### src/rtl/adder_pkg.sv
// -----------------------------------------------------------------------------
// adder_pkg
// Shared definitions for the pipelined add/subtract unit.
//   OP_ADD / OP_SUB : encodings of the 'sub' operand-select bit
//   slice_width()   : bits handled by each pipeline stage
//   sign_t          : operand sign bits carried into the final stage, used to
//                     form the signed-overflow flag and the saturation limit
// -----------------------------------------------------------------------------
package adder_pkg;

    localparam logic OP_ADD = 1'b0;
    localparam logic OP_SUB = 1'b1;

    function automatic int slice_width(input int width, input int stages);
        return width / stages;
    endfunction

    typedef struct packed {
        logic a_msb;
        logic b_msb;
    } sign_t;

endpackage

### src/rtl/pipelined_adder_if.sv
// -----------------------------------------------------------------------------
// pipelined_adder_if
// Operand and result handshake bundle of the pipelined add/subtract unit.
//   Operand side : in_valid, in_ready, a, b, cin, sub
//   Result side  : out_valid, out_ready, result, cout, overflow
// modport master : operand source / result consumer (drives operands, out_ready)
// modport slave  : the adder itself (drives in_ready and the result fields)
// -----------------------------------------------------------------------------
interface pipelined_adder_if #(
    parameter int WIDTH = 8
);
    logic             in_valid;
    logic             in_ready;
    logic [WIDTH-1:0] a;
    logic [WIDTH-1:0] b;
    logic             cin;
    logic             sub;
    logic             out_valid;
    logic             out_ready;
    logic [WIDTH-1:0] result;
    logic             cout;
    logic             overflow;

    modport master (
        output in_valid, a, b, cin, sub, out_ready,
        input  in_ready, out_valid, result, cout, overflow
    );

    modport slave (
        input  in_valid, a, b, cin, sub, out_ready,
        output in_ready, out_valid, result, cout, overflow
    );

endinterface

### src/rtl/adder_slice.sv
// -----------------------------------------------------------------------------
// adder_slice
// One registered SW-bit slice of the carry chain.
//   clk, rst : clock, synchronous active-high reset (clears sum and carry)
//   en       : hold enable; the registers keep their value when low
//   a, b     : slice operands (b already inverted for subtraction)
//   cin      : carry into the slice (registered carry of the previous slice)
//   sum      : registered slice sum
//   cout     : registered carry out of the slice
// -----------------------------------------------------------------------------
module adder_slice #(
    parameter int SW = 4
) (
    input  logic          clk,
    input  logic          rst,
    input  logic          en,
    input  logic [SW-1:0] a,
    input  logic [SW-1:0] b,
    input  logic          cin,
    output logic [SW-1:0] sum,
    output logic          cout
);

    logic [SW:0] total;

    assign total = {1'b0, a} + {1'b0, b} + {{SW{1'b0}}, cin};

    always_ff @(posedge clk) begin
        if (rst) begin
            sum  <= '0;
            cout <= 1'b0;
        end else if (en) begin
            sum  <= total[SW-1:0];
            cout <= total[SW];
        end
    end

endmodule

### src/rtl/pipelined_adder.sv
// -----------------------------------------------------------------------------
// pipelined_adder
// Pipelined WIDTH-bit add/subtract unit. The carry chain is cut into STAGES
// registered slices of WIDTH/STAGES bits; result, carry-out and signed
// overflow appear STAGES cycles after the operand handshake. One op per cycle.
//   clk, rst  : clock, synchronous active-high reset (drops all in-flight ops)
//   bus       : pipelined_adder_if.slave
//               in_valid/in_ready + a, b, cin, sub   operand handshake
//               out_valid/out_ready + result, cout, overflow   result handshake
// Parameters: WIDTH (operand width), STAGES (1..WIDTH, must divide WIDTH).
// Build option: define SATURATE_EN to clamp the result to the signed limit
// whenever overflow is flagged (raw modulo result otherwise).
// Backpressure freezes the whole pipe, bubbles included, so in_ready is simply
// the inverse of a stalled output.
// -----------------------------------------------------------------------------
module pipelined_adder
    import adder_pkg::*;
#(
    parameter int WIDTH  = 8,
    parameter int STAGES = 2
) (
    input  logic              clk,
    input  logic              rst,
    pipelined_adder_if.slave  bus
);

    localparam int SW   = slice_width(WIDTH, STAGES);
    localparam int LAST = STAGES - 1;

    if (STAGES < 1 || STAGES > WIDTH || (WIDTH % STAGES) != 0) begin : g_bad_cfg
        $error("pipelined_adder: STAGES must be 1..WIDTH and divide WIDTH");
    end

    logic             stall;
    logic             en;
    logic [WIDTH-1:0] b_eff;
    logic             c0;

    // Subtraction as a + ~b + ~borrow, so cout=1 means "no borrow".
    assign b_eff = (bus.sub == OP_SUB) ? ~bus.b : bus.b;
    assign c0    = (bus.sub == OP_SUB) ? ~bus.cin : bus.cin;

    assign stall        = bus.out_valid && !bus.out_ready;
    assign en           = !stall;
    assign bus.in_ready = en;

    // Stage gi consumes the lowest slice of the operands it receives, forwards
    // the untouched upper slices and holds the finished lower result bits.
    for (genvar gi = 0; gi < STAGES; gi++) begin : g_stage
        localparam int SRC_W = WIDTH - gi * SW;

        logic [SRC_W-1:0]       a_src;
        logic [SRC_W-1:0]       b_src;
        logic                   c_src;
        logic                   v_src;
        logic [SW-1:0]          sum;
        logic                   carry;
        logic                   valid_reg;
        logic [(gi+1)*SW-1:0]   res_all;

        if (gi == 0) begin : g_head
            assign a_src   = bus.a;
            assign b_src   = b_eff;
            assign c_src   = c0;
            assign v_src   = bus.in_valid;
            assign res_all = sum;
        end else begin : g_body
            logic [gi*SW-1:0] res_done_reg;

            assign a_src = g_stage[gi-1].g_fwd.a_rem_reg;
            assign b_src = g_stage[gi-1].g_fwd.b_rem_reg;
            assign c_src = g_stage[gi-1].carry;
            assign v_src = g_stage[gi-1].valid_reg;

            always_ff @(posedge clk) begin
                if (rst) begin
                    res_done_reg <= '0;
                end else if (en) begin
                    res_done_reg <= g_stage[gi-1].res_all;
                end
            end

            assign res_all = {sum, res_done_reg};
        end

        adder_slice #(
            .SW (SW)
        ) u_slice (
            .clk  (clk),
            .rst  (rst),
            .en   (en),
            .a    (a_src[SW-1:0]),
            .b    (b_src[SW-1:0]),
            .cin  (c_src),
            .sum  (sum),
            .cout (carry)
        );

        always_ff @(posedge clk) begin
            if (rst) begin
                valid_reg <= 1'b0;
            end else if (en) begin
                valid_reg <= v_src;
            end
        end

        if (gi < LAST) begin : g_fwd
            logic [SRC_W-SW-1:0] a_rem_reg;
            logic [SRC_W-SW-1:0] b_rem_reg;

            always_ff @(posedge clk) begin
                if (rst) begin
                    a_rem_reg <= '0;
                    b_rem_reg <= '0;
                end else if (en) begin
                    a_rem_reg <= a_src[SRC_W-1:SW];
                    b_rem_reg <= b_src[SRC_W-1:SW];
                end
            end
        end
    end

    // The last stage sees the operand MSBs; capture them alongside its slice.
    sign_t            sign_reg;
    logic [WIDTH-1:0] raw;
    logic             ovf;

    always_ff @(posedge clk) begin
        if (rst) begin
            sign_reg <= '0;
        end else if (en) begin
            sign_reg.a_msb <= g_stage[LAST].a_src[SW-1];
            sign_reg.b_msb <= g_stage[LAST].b_src[SW-1];
        end
    end

    assign raw = g_stage[LAST].res_all;
    assign ovf = (sign_reg.a_msb == sign_reg.b_msb) && (raw[WIDTH-1] != sign_reg.a_msb);

    assign bus.out_valid = g_stage[LAST].valid_reg;
    assign bus.cout      = g_stage[LAST].carry;
    assign bus.overflow  = ovf;

`ifdef SATURATE_EN
    // Clamp toward the sign of a: positive overflow -> 0x7F..F, negative -> 0x80..0.
    assign bus.result = !ovf           ? raw :
                        sign_reg.a_msb ? {1'b1, {(WIDTH-1){1'b0}}} :
                                         {1'b0, {(WIDTH-1){1'b1}}};
`else
    assign bus.result = raw;
`endif

endmodule

### src/flat_wrapper.sv
// flat-port wrapper written by rule: the top's interface ports become plain ports
module pipelined_adder_flat import adder_pkg::*;
#(
    parameter int WIDTH  = 8,
    parameter int STAGES = 2
)
  (clk, rst, bus_in_valid, bus_a, bus_b, bus_cin, bus_sub, bus_out_ready, bus_in_ready, bus_out_valid, bus_result, bus_cout, bus_overflow);
  pipelined_adder_if #(.WIDTH(WIDTH)) bus_i ();
  input  logic clk;
  input  logic rst;
  input wire logic [$bits(bus_i.in_valid)-1:0] bus_in_valid;
  input wire logic [$bits(bus_i.a)-1:0] bus_a;
  input wire logic [$bits(bus_i.b)-1:0] bus_b;
  input wire logic [$bits(bus_i.cin)-1:0] bus_cin;
  input wire logic [$bits(bus_i.sub)-1:0] bus_sub;
  input wire logic [$bits(bus_i.out_ready)-1:0] bus_out_ready;
  output wire logic [$bits(bus_i.in_ready)-1:0] bus_in_ready;
  output wire logic [$bits(bus_i.out_valid)-1:0] bus_out_valid;
  output wire logic [$bits(bus_i.result)-1:0] bus_result;
  output wire logic [$bits(bus_i.cout)-1:0] bus_cout;
  output wire logic [$bits(bus_i.overflow)-1:0] bus_overflow;
  assign bus_i.in_valid = bus_in_valid;
  assign bus_i.a = bus_a;
  assign bus_i.b = bus_b;
  assign bus_i.cin = bus_cin;
  assign bus_i.sub = bus_sub;
  assign bus_i.out_ready = bus_out_ready;
  assign bus_in_ready = bus_i.in_ready;
  assign bus_out_valid = bus_i.out_valid;
  assign bus_result = bus_i.result;
  assign bus_cout = bus_i.cout;
  assign bus_overflow = bus_i.overflow;
  pipelined_adder #(.WIDTH(WIDTH), .STAGES(STAGES)) u_core (.clk(clk), .rst(rst), .bus(bus_i));
endmodule
### config.mk
export PLATFORM = asap7
export DESIGN_NAME = pipelined_adder_flat
export DESIGN_NICKNAME = d
export VERILOG_FILES = /design/src/rtl/adder_pkg.sv /design/src/rtl/pipelined_adder_if.sv /design/src/rtl/adder_slice.sv /design/src/rtl/pipelined_adder.sv /design/src/flat_wrapper.sv
export SDC_FILE = /design/constraint.sdc
export NUM_CORES = 1
export LEC_CHECK = 0
export BUFFER_PORTS_ARGS = -buffer_cell BUFx2_ASAP7_75t_R
export CORE_MARGIN = 1
export CORE_UTILIZATION = 55
export CORNER = TC
export DETAILED_ROUTE_END_ITERATION = 12
export GPL_ROUTABILITY_DRIVEN = 0
export HOLD_SLACK_MARGIN = 6.0
export PLACE_DENSITY_LB_ADDON = 0.1
export SYNTH_ARGS = -nofsm -noshare
export SYNTH_HDL_FRONTEND = slang
export SYNTH_SLANG_ARGS = --single-unit
### constraint.sdc
# times in ps, capacitances in fF
create_clock -name clk -period 380 [get_ports clk]
set_clock_uncertainty 10 [all_clocks]
set_input_delay 19 -clock clk [delete_from_list [all_inputs] [get_ports clk]]
set_output_delay 19 -clock clk [all_outputs]
set_load 2 [all_outputs]
==> After elaboration in Yosys (flattened, before gate mapping) <==
Index checks and enable logic that the tools add are counted.
{ "word_totals": {"out_inout_bits": 12, "input_bits": 22, "wordCells": 25, "ff_bits": 26} }
{ "op_classes": {"n_reduce_logical": 4, "n_mux": 2, "add_sub_neg": 4, "eq_ne": 2, "n_bitwise": 2} }
{ "op_table": {"columns": ["cell", "n"], "rows": [
  ["$add A4 B4 Y5", 2],
  ["$add A5 B1 Y5", 2],
  ["$mux W8", 1],
  ["$not A8 Y8", 1],
  ["$logic_and A1 B1 Y1", 2],
  ["$logic_not A1 Y1", 2],
  ["$eq A1 B1 Y1", 1],
  ["$mux W1", 1],
  ["$ne A1 B1 Y1", 1],
  ["$not A1 Y1", 1]
]} }

==> Longest topological paths before layout <==
Gate-level depths: netlist (run 1).
{ "logic_depth": {"word_depth": 4, "mapped_depth": 9, "ltp_nobuf": 9} }

==> Hierarchy <==
A second synthesis (run 1) with hierarchy kept.
{ "unflattened": {"cells_unflattened": 158, "hier_area_um2": 20.835} }
{ "modules_own_cells": {"columns": ["module", "cells_each", "area_per_inst_um2", "seq_area_each_um2", "instances"], "rows": [
  ["pipelined_adder", 80, 10.833, 4.666, 1],
  ["adder_slice at u_core.g_stage[0].u_slice", 39, 5.016, 1.458, 1],
  ["adder_slice at u_core.g_stage[1].u_slice", 39, 4.986, 1.458, 1]
]} }

==> Least setup slack after synthesis (run 1) <==
No wires, ideal clock.
{ "synth_path": {"path_type": "input to register", "from": "in bus_sub", "to": "reg u_core.g_stage[0].u_slice.sum[2]", "setup_ps": 17.0, "setup_slack_ps": 60.7, "arrival_time_ps": 292.3, "stages": 8, "n_path_buf": 1, "t_required_ps": 353.0, "path_cell_list": "BUFx6f > XNOR2x2 > FAx1 > FAx1 > XNOR2x2 > XNOR2x2 > AO21x1 > AND2x2"} }
{ "synth_via": {"elab_chain_cells": 3, "elab_cells_between_ends": 4, "cone_classes": "add/sub (2); mux (2)"} }
{ "synth_rtl": {"columns": ["item", "line", "source"], "rows": [
  ["from (decl)", "flat_wrapper.sv:15", "input wire logic [$bits(bus_i.sub)-1:0] bus_sub;"],
  ["$mux W8", "pipelined_adder.sv:40", "assign b_eff = (bus.sub == OP_SUB) ? ~bus.b : bus.b;"],
  ["$add A4 B4 Y5", "adder_slice.sv:26", "assign total = {1'b0, a} + {1'b0, b} + {{SW{1'b0}}, cin};"],
  ["$add A5 B1 Y5 (*)", "adder_slice.sv:26", null],
  ["to (signal assigned)", "adder_slice.sv:33", "sum <= total[SW-1:0];"],
  ["to (decl)", "adder_slice.sv:20", "output logic [SW-1:0] sum,"]
]} }
Mark *: on every way between the ends. The rest lies on a longest branch, timed or not.
A chain may end at the register's enable or synchronous reset.

==> Final worst setup path (run 1) <==
{ "layout_path": {"from": "reg u_core.g_stage[0].u_slice.cout", "to": "reg u_core.g_stage[1].u_slice.sum[3]"} }
{ "layout_via": {"elab_chain_cells": 1} }
{ "layout_rtl": {"columns": ["item", "line", "source"], "rows": [
  ["from (decl)", "adder_slice.sv:21", "output logic cout"],
  ["from (signal assigned)", "adder_slice.sv:34", "cout <= total[SW];"],
  ["$add A5 B1 Y5", "adder_slice.sv:26", null],
  ["to (signal assigned)", "adder_slice.sv:33", null],
  ["to (decl)", "adder_slice.sv:20", null]
]} }
No other way between the ends.

==> flow_summary.json, run 1 <==
{
  "status": "finished clean",
  "antenna_cells": 0,
  "min_period_over_period_pct": 80.1,
  "critPathCapture": "u_core.g_stage[1].u_slice.sum[3]",
  "wl_m2_um": 141,
  "area_growth_pct": 17.8,
  "grt_pass1_vias": 1424,
  "required_ps": 410,
  "final_cell_mix": "BUFx2 (44), INVx1 (27), DFFHQNx1 (26)",
  "die_area_um2": 69.2,
  "hold-worst-slack_ps": 6.22,
  "wl_m4_um": 21,
  "setup_viol": 0,
  "yosysWarnings": 1,
  "cts.clk_slew.worst_paths_ps": 44,
  "final_cell_area_um2": 25.9,
  "hp-class": "in -> reg",
  "worstMarginPinSlew_ps": 140,
  "setup.worst_path.start": "u_core.g_stage[0].u_slice.cout",
  "cts_sinks": 26,
  "rsz0062_at_grt": "false",
  "post-dp-hpwl_um": 272,
  "route.detailed.drc": 0,
  "r2r-start": "u_core.g_stage[0].u_slice.cout",
  "cp.arrival_ps": 335,
  "maxSlewViolCount": 0,
  "synth_top_area_share_pct": 34.5,
  "cp-end-kind": "flop",
  "overflow": 0,
  "final_nets": 235,
  "vias": 1495,
  "cts_root_buf": "BUFx2",
  "dr_wl_m3_um": 174,
  "crit_path_max_fanout": 2,
  "max_freq_mhz": 3290,
  "dpl_cell_area_um2": 25.1,
  "syn_area_per_cell_um2": 0.131,
  "ctsHoldBuffers": 7,
  "relSlewSlack_pct": 56.3,
  "ctsHtreeMaxLevel": 1,
  "finalNonFillerCells": 252,
  "cts_made_buffers": 3,
  "peakVddDrop_mv": 2.56,
  "p_per_area_nw_per_um2": 7590,
  "r2r_setup_slack_ps": 76,
  "fp.dieW_um": 8.32,
  "postCtsSetupBuffers": 0,
  "largest_reg_flops": 8,
  "worstHoldStart": "bus_out_ready",
  "port_buffers": 33,
  "ys_seq_area_share_pct": 34.5,
  "regMostFlops": "u_core.g_stage.u_slice.sum",
  "synth_area_um2": 22.0,
  "worst-r2r-cell-count": 9,
  "mostFrequentLayoutCell": "BUFx2",
  "final-hold-violation-count": 0,
  "dr.pass1.iters": 3,
  "synth_area_leaders": "DFFHQNx1 (35%), OA211x2 (12%), XNOR2x2 (8.8%)",
  "cts_resized": 0,
  "drt_iter0_drc": 50,
  "cts_tree": "done",
  "final_layout_size_suffix_gt1_share_pct": 49.0,
  "initial_core_util_pct": 56.4,
  "vias_per_cell": 5.93,
  "io_pins": 34,
  "cts.path.max_buffers": 2,
  "start_kind": "flop",
  "antenna_left": 0,
  "syn_inst": 168,
  "p_leak_nw": 20.1,
  "syn_nets": 195,
  "synth_area_leader_cell": "DFFHQNx1",
  "grt_max_degree": 23,
  "die_y_um": 8.32,
  "insertion_delay_ps": 50,
  "core_area_um2": 38.9,
  "setup_tns_ps": 0,
  "crit_type": "reg -> reg",
  "grt_pass1_wl_um": 596,
  "maxCapViolations": 0,
  "period_needed_ps": 304,
  "ys_seq_elements": 26,
  "r2r-end": "u_core.g_stage[1].u_slice.sum[3]",
  "yosysUniqueCellTypes": 27,
  "wl_per_cell_um": 1.40,
  "track_usage_pct": 6.56,
  "finalWirelength_um": 352,
  "dp_cells": 241,
  "fill_cells": 230,
  "row_count": 23
}
[critical path, cell delays in order (launching register included)]
cell and delay (ps):
DFFHQNx1 62, INVx1 18, FAx1 19, INVx1 17, FAx1 31, FAx1 33, XNOR2x2 42, XNOR2x2 28
AO21x1 18, AND2x2 19
[metal layers]
metal / vias up / part of all wire (%) / global-route usage [%]
M5: 0 / 4.3 / 1.86
M1: 615 / - / -
M7: - / 0 / 0
M6: 0 / 0 / 0
M3: 61 / 49 / 13.2
M2: 798 / 40 / 14.8
M4: 21 / 6.0 / 1.95
[cell families (layout without fill, tap and decap cells)]
logic type | count (synthesis) | after routing | synth area share (%)
buffers and inverters | 38 | 76 | 10.2
AND/OR/NAND/NOR | 38 | 38 | 15.4
AO/OA/AOI/OAI | 44 | 44 | 23.0
flip-flops | 26 | 26 | 34.5
adder cells (fa/ha/maj) | 7 | 7 | 5.84
XOR/XNOR | 15 | 15 | 11.0
[Yosys cell counts]
library cell   n
INVx1         27
DFFHQNx1      26
OA211x2       22
NAND2x1       17
XNOR2x2       12
AO21x1         7
BUFx2          6
NOR2x1         6
AND3x1         5
FAx1           5
AND2x2         4
OA21x2         4
OR2x2          4
AO221x1        3
AOI21x1        3
BUFx6f         3
AOI211x1       2
MAJx2          2
XOR2x2         2
AND2x4         1
AO21x2         1
AO32x1         1
BUFx4f         1
INVx2          1
OAI21x1        1
OR3x1          1
XNOR2x1        1
[how the worst min path moves through the flow]
stage,end,slack (ps),cells past startpoint
2_1_floorplan,u_core.bus.out_valid,4,1
3_3_place_gp,u_core.bus.out_valid,32,2
3_5_place_dp,u_core.bus.out_valid,31,2
4_1_cts,u_core.g_stage[0].u_slice.cout,7,4
5_1_grt,u_core.g_stage[0].g_fwd.b_rem_reg[2],7,3
6_report,u_core.g_stage[1].u_slice.cout,6,4
[cell type report]
class                      count  area (um^2)  area share [%]
clock buffer                   3        0.219           0.846
tap                           46         1.34            5.19
sequential                    26         7.58            29.3
multi-input combinational    104         12.1            47.0
timing repair buffer          45         3.34            12.9
inverter                      28         1.24            4.79
[power by group]
group	leakage (nW)	switching (W)	internal, W
logic	14.0	0.0000291	0.0000376
registers	5.90	0.00000560	0.0000930
clock network	0.205	0.0000227	0.00000832
[stage by stage]
step | setup slack [ps] | power (W) | utilization [%]
2_1_floorplan | 60.7 | 0.000156 | -
3_3_place_gp | 49.1 | 0.000167 | 64.4
3_5_place_dp | 43.1 | 0.000168 | 64.4
4_1_cts | 71.0 | 0.000197 | 66.3
5_1_grt | 63.8 | 0.000202 | 66.5
6_report | 75.8 | 0.000196 | 66.5
No activity file was read; power rests on OpenSTA's default activity.
==> inputs of run 2 (changes only) <==
Settings changed: CORE_UTILIZATION 55 to 50.
Clock period 380 ps to 250 ps, I/O delays scaled along.
==> run 2 against run 1 <==
The flow now finishes with violations (setup timing). Clock-buffer cell count up 1. Sequential power increased by 52%. Register-to-register slack got worse by 120 ps. Non-clock buffer count up 18. Design area is 6.8% higher. First-iteration DRC count fell by 72%. Die area rose by 7.5%. Sequential cell count unchanged. Global-route usage is 0.26 points lower. Maximum frequency increased by 2.3%. Worst setup slack got worse by 120 ps. Power up 61%. Critical path type unchanged. Critical endpoint unchanged. Highest routed layer unchanged.
==> flow_summary.json, run 2 (synthesized netlist as in run 1, its figures left out) <==
{
  "cts_root_buf": "BUFx2",
  "relSlewSlack_pct": 63.2,
  "switching_share_pct": 28.9,
  "vias": 1577,
  "status": "finished with violations",
  "overflow": 0,
  "row_count": 24,
  "crit_path_max_fanout": 2,
  "cts_made_buffers": 3,
  "cts_sinks": 26,
  "switchingPower_w": 0.0000913,
  "p_int_w": 0.000225,
  "cp_common_cell": "FAx1",
  "post-dp-hpwl_um": 281,
  "antenna_left": 0,
  "vias_per_cell": 5.78,
  "worstMarginPinSlew_ps": 118,
  "die_area_um2": 74.4,
  "area_growth_pct": 25.8,
  "ctsHtreeMaxLevel": 1,
  "finalWirelength_um": 367,
  "p_per_area_nw_per_um2": 11500,
  "fp.dieW_um": 8.63,
  "setup_viol": 3,
  "power.total_w": 0.000316,
  "seqPwrFrac_pct": 47.3,
  "slowest_stage": "DFFHQNx1",
  "utilization_pct": 64.7,
  "track_usage_pct": 6.30,
  "port_buffers": 33,
  "wl_per_cell_um": 1.34,
  "cts.clk_slew.worst_paths_ps": 44,
  "maxCapViolations": 0,
  "rsz0062_at_grt": "true",
  "dr.pass1.iters": 2,
  "final_layout_size_suffix_gt1_share_pct": 54.7,
  "clkPwrFrac_pct": 17.7,
  "grt_pass1_vias": 1526,
  "period_needed_ps": 297,
  "io_pins": 34,
  "drt_iter0_drc": 14,
  "final_cell_mix": "BUFx2 (55), DFFHQNx1 (26), INVx1 (24)",
  "cp.arrival_ps": 331,
  "required_ps": 284,
  "die_y_um": 8.63,
  "path_cells": "INVx1 -> FAx1 -> INVx1 -> FAx1 -> FAx1 -> XNOR2x2 -> XNOR2x2 -> AO21x1 -> AND2x2",
  "pwr-share-comb_pct": 34.9,
  "fin_ws_ps": -47.3,
  "cp-end-kind": "flop",
  "core_area_um2": 42.7,
  "p_leak_nw": 22.3,
  "min_period_over_period_pct": 119,
  "crit_type": "reg -> reg",
  "peakVddDrop_mv": 3.25,
  "antenna_cells": 0,
  "grt_pass1_wl_um": 624,
  "regMostFlops": "u_core.g_stage.u_slice.sum",
  "cts.path.max_buffers": 2,
  "hp-class": "in -> reg",
  "route.detailed.drc": 0,
  "final-hold-violation-count": 0,
  "insertion_delay_ps": 50,
  "start_kind": "flop",
  "grt_max_degree": 23,
  "cts_tree": "done",
  "largest_reg_flops": 8,
  "slowest_delay_ps": 62,
  "initial_core_util_pct": 51.4,
  "violations": "setup timing",
  "final_nets": 253,
  "mostFrequentLayoutCell": "BUFx2",
  "max_freq_mhz": 3360,
  "maxSlewViolCount": 0
}
-- run 2: cell types whose count changed in the layout (fill, tap and decap cells not counted), sizes merged --
cell | before | now
BUF | 48 | 67
-- run 2: worst paths after layout --
| path | startpoint | endpoint | slack (ps) | depth (start not counted) |
|---|---|---|---|---|
| worst min register to register | u_core.g_stage[1].u_slice.cout | u_core.g_stage[1].u_slice.cout | 57 | 2 |
| worst max register to register | u_core.g_stage[0].u_slice.cout | u_core.g_stage[1].u_slice.sum[3] | -47 | 9 |
| worst max-delay path | u_core.g_stage[0].u_slice.cout | u_core.g_stage[1].u_slice.sum[3] | -47 | 9 |
| worst min-delay path | bus_in_valid | u_core.g_stage[0].valid_reg | 9 | 4 |
-- run 2: critical path, delay by kind of cell, from the launching register on --
family	cells	cell delay, ps
buffers and inverters	2	34
AOI/OAI and AO/OA	1	17
adders and majority gates	3	79
xor gates and xnor gates	2	69
and+or+nand+nor	1	19
DFF	1	62
-- run 2: power groups by stage --
stage                     Sequential [W]   Clock, W  Combinational, W
after floorplan                 0.000155          0         0.0000826
after global placement          0.000155          0          0.000103
after detailed placement        0.000155          0          0.000105
after CTS                       0.000150  0.0000568          0.000110
after global routing            0.000151  0.0000593          0.000116
final                           0.000150  0.0000560          0.000110
-- run 2: area by class of cell --
| class | instances | area, um^2 |
|---|---|---|
| Sequential cell | 26 | 7.58 |
| Multi-Input combinational cell | 104 | 12.1 |
| Clock buffer | 4 | 0.335 |
| Fill cell | 240 | 15.1 |
| Inverter | 28 | 1.28 |
| Timing Repair Buffer | 63 | 4.87 |
| Tap cell | 48 | 1.40 |
-- run 2: what timing repair did --
action                     in CTS  in global routing
pin swaps                       1                  0
resized for setup               3                  0
setup endpoints to repair       4                  5
hold buffers                   19                  0
setup buffers                   0                  2
hold endpoints to repair       14                  0
-- run 2: metal layers --
metal / vias up / track usage (%) / wire (um)
M1: 652 / - / -
M2: 843 / 13.5 / 138
M4: 22 / 2.50 / 28
M6: 0 / 0 / 0
M3: 60 / 12.3 / 184
M5: 0 / 2.34 / 16
M7: - / 0 / 0
-- run 2: stage by stage --
step	worst slack (ps)	TNS, ps	std cells	hold slack, ps	area [um^2]
after global placement	-48.1	-137	248	23.9	25.7
after floorplan	-51.1	-179	168	-2.79	22.1
after detailed placement	-50.4	-152	248	23.8	25.7
after global routing	-59.4	-107	273	7.93	27.6
after CTS	-48.6	-77.4	271	8.98	27.4
final	-47.3	-72.7	273	9.26	27.6
==> inputs of run 3 (changes only) <==
Settings changed: ABC_AREA set to 1, CORE_UTILIZATION 50 to 55.
Clock period 250 ps to 330 ps, I/O delays scaled along.
==> run 3 against run 2 <==
The flow now finishes without violations. Power is 29% lower. Synthesized area is 4.0% lower. Combinational power is 29% lower. Sequential cell count stayed put. Routed wire length is 11% lower. First-iteration DRC count grew to 3.9 times the previous value. Maximum frequency is 6.7% higher. Critical path type unchanged.
==> flow_summary.json, run 3 <==
{
  "cp-end-kind": "flop",
  "syn_nets": 187,
  "mostFrequentLayoutCell": "BUFx2",
  "relSlewSlack_pct": 65.8,
  "area_growth_pct": 22.6,
  "synthTopCellsByCount": "INVx1 (29), OA21x2 (27), DFFHQNx1 (26)",
  "slowest_delay_ps": 57,
  "worstHoldStart": "rst",
  "dr.pass1.iters": 2,
  "start_kind": "flop",
  "peakVddDrop_mv": 2.50,
  "drt_iter0_drc": 54,
  "cts_root_buf": "BUFx2",
  "final_layout_size_suffix_gt1_share_pct": 50.0,
  "hold_depth": 4,
  "syn_inst": 160,
  "grt_pass1_vias": 1384,
  "ctsHtreeMaxLevel": 1,
  "final_cell_mix": "BUFx2 (55), INVx1 (29), OA21x2 (27)",
  "row_count": 22,
  "setup_viol": 0,
  "r2r-end": "u_core.g_stage[1].u_slice.sum[2]",
  "initial_core_util_pct": 57.6,
  "async_flop_share_pct": 0,
  "maxSlewViolCount": 0,
  "port_buffers": 33,
  "finalNonFillerCells": 254,
  "antenna_left": 0,
  "largest_reg_flops": 8,
  "overflow": 0,
  "path_cells": "INVx1 -> FAx1 -> INVx1 -> FAx1 -> FAx1 -> OA21x2 -> OA21x2",
  "fill_cells": 199,
  "synth_area_um2": 21.1,
  "r2r-start": "u_core.g_stage[0].g_fwd.a_rem_reg[0]",
  "maxCapViolations": 0,
  "crit_path_max_fanout": 2,
  "cts.path.max_buffers": 2,
  "worstMarginPinSlew_ps": 110,
  "io_pins": 34,
  "die_y_um": 8.19,
  "cts_resized": 0,
  "postCtsSetupBuffers": 0,
  "yosysWarnings": 1,
  "ys_seq_area_share_pct": 36.0,
  "fin_ws_ps": 51.2,
  "max_freq_mhz": 3590,
  "core_area_um2": 36.6,
  "cts.clk_slew.worst_paths_ps": 41,
  "worst-r2r-cell-count": 7,
  "vias": 1353,
  "wl_per_cell_um": 1.28,
  "cts_made_buffers": 3,
  "hp-class": "in -> reg",
  "finalWirelength_um": 325,
  "setup_tns_ps": 0,
  "syn_area_per_cell_um2": 0.132,
  "regMostFlops": "u_core.g_stage.u_slice.sum",
  "period_needed_ps": 279,
  "holdPathEnd": "u_core.g_stage[1].g_body.res_done_reg[1]",
  "postSynth.topFlopCell": "DFFHQNx1",
  "p_leak_nw": 20.3,
  "synth.most_common_cell": "INVx1",
  "dpl_cell_area_um2": 24.2,
  "route.detailed.drc": 0,
  "cts_tree": "done",
  "die_area_um2": 67.1,
  "r2r_setup_slack_ps": 51,
  "synth_top_area_share_pct": 36.0,
  "ys_seq_elements": 26,
  "final_cell_area_um2": 25.8,
  "post-dp-hpwl_um": 254,
  "track_usage_pct": 6.66,
  "yosysUniqueCellTypes": 24,
  "grt_max_degree": 28,
  "status": "finished clean",
  "utilization_pct": 70.6,
  "cp_common_cell": "FAx1",
  "synth_area_leader_cell": "DFFHQNx1",
  "rsz0062_at_grt": "false",
  "final-hold-violation-count": 0,
  "synth_area_leaders": "DFFHQNx1 (36%), OA21x2 (13%), AOI21x1 (8.9%)",
  "grt_pass1_wl_um": 585,
  "insertion_delay_ps": 49,
  "dp_slack_ps": 51.6,
  "dp_cells": 232,
  "antenna_cells": 0,
  "slowest_stage": "DFFHQNx1",
  "cp.arrival_ps": 307,
  "p_per_area_nw_per_um2": 8750,
  "final_nets": 239,
  "vias_per_cell": 5.33,
  "cts_sinks": 26,
  "crit_type": "reg -> reg",
  "fp.dieW_um": 8.19,
  "required_ps": 358,
  "min_period_over_period_pct": 84.5
}
[run 3: cell types whose count changed in the layout (fill, tap and decap cells not counted), sizes merged, moves of 3 or more]
cell / before / now
AND3: 5 / 1
BUF: 67 / 57
OA21: 4 / 27
AO21: 8 / 12
NAND2: 17 / 4
OA211: 22 / 1
AO221: 3 / 0
OR2: 4 / 1
INV: 28 / 32
XNOR2: 13 / 5
AOI21: 3 / 16
XOR2: 2 / 11
AND2: 5 / 1
[run 3: per-layer routing]
metal	GRT usage, %	wire (um)	vias to the layer above
M6	0	0	0
M4	2.52	29	12
M7	0	0	-
M5	2.38	13	0
M2	15.1	133	702
M3	12.8	149	47
M1	-	-	592
[run 3: worst max-delay path by stage]
stage	start	endpoint	slack, ps	depth (start not counted)
after floorplan	u_core.g_stage[0].g_fwd.a_rem_reg[0]	u_core.g_stage[1].u_slice.sum[2]	69	7
final	u_core.g_stage[0].g_fwd.a_rem_reg[0]	u_core.g_stage[1].u_slice.sum[2]	51	7
after global routing	u_core.g_stage[0].g_fwd.a_rem_reg[0]	u_core.g_stage[1].u_slice.sum[2]	39	7
after CTS	u_core.g_stage[0].g_fwd.a_rem_reg[0]	u_core.g_stage[1].u_slice.sum[2]	49	7
after detailed placement	u_core.g_stage[0].g_fwd.a_rem_reg[0]	u_core.g_stage[1].u_slice.sum[2]	52	7
after global placement	u_core.g_stage[0].g_fwd.a_rem_reg[0]	u_core.g_stage[1].u_slice.sum[2]	53	7
[run 3: logic make-up (layout without fill, tap and decap cells)]
kind of cell,after synthesis,count (layout),synth area share [%]
AO/OA/AOI/OAI,61,61,30.4
buffers and inverters,39,89,10.2
flip-flops,26,26,36.0
XOR/XNOR,16,16,12.4
AND/OR/NAND/NOR,13,13,6.09
adder cells (fa/ha/maj),5,5,4.84
[run 3: critical path, delay by kind of cell, from the launching register on]
| family | cells | cell delay, ps |
|---|---|---|
| compound gates | 2 | 51 |
| buf+inv | 2 | 35 |
| flops | 1 | 57 |
| fa+ha+maj | 3 | 116 |
[run 3: metrics by stage]
stage          hold slack, ps  total power, W
2_1_floorplan            15.7        0.000177
4_1_cts                  8.82        0.000227
6_report                 9.29        0.000226
3_3_place_gp             39.4        0.000190
5_1_grt                  9.96        0.000233
3_5_place_dp             40.1        0.000191
[run 3: final cells by class]
cell class / count / area (um^2) / area share [%]
tap: 44 / 1.28 / 4.97
inverter: 32 / 1.44 / 5.59
clock buffer: 3 / 0.219 / 0.847
timing repair buffer: 54 / 3.97 / 15.4
sequential: 26 / 7.58 / 29.4
multi-input combinational: 95 / 11.3 / 43.9
[run 3: repair_timing]
item | CTS | global route
endpoints found under the hold margin | 21 | 0
endpoints found under the setup margin | 0 | 0
hold buffers | 19 | 0
[run 3: report_power, final]
| part | internal, W | switching (W) |
|---|---|---|
| clock network | 0.00000957 | 0.0000260 |
| logic | 0.0000407 | 0.0000370 |
| registers | 0.000107 | 0.00000575 |
| total | 0.000157 | 0.0000688 |
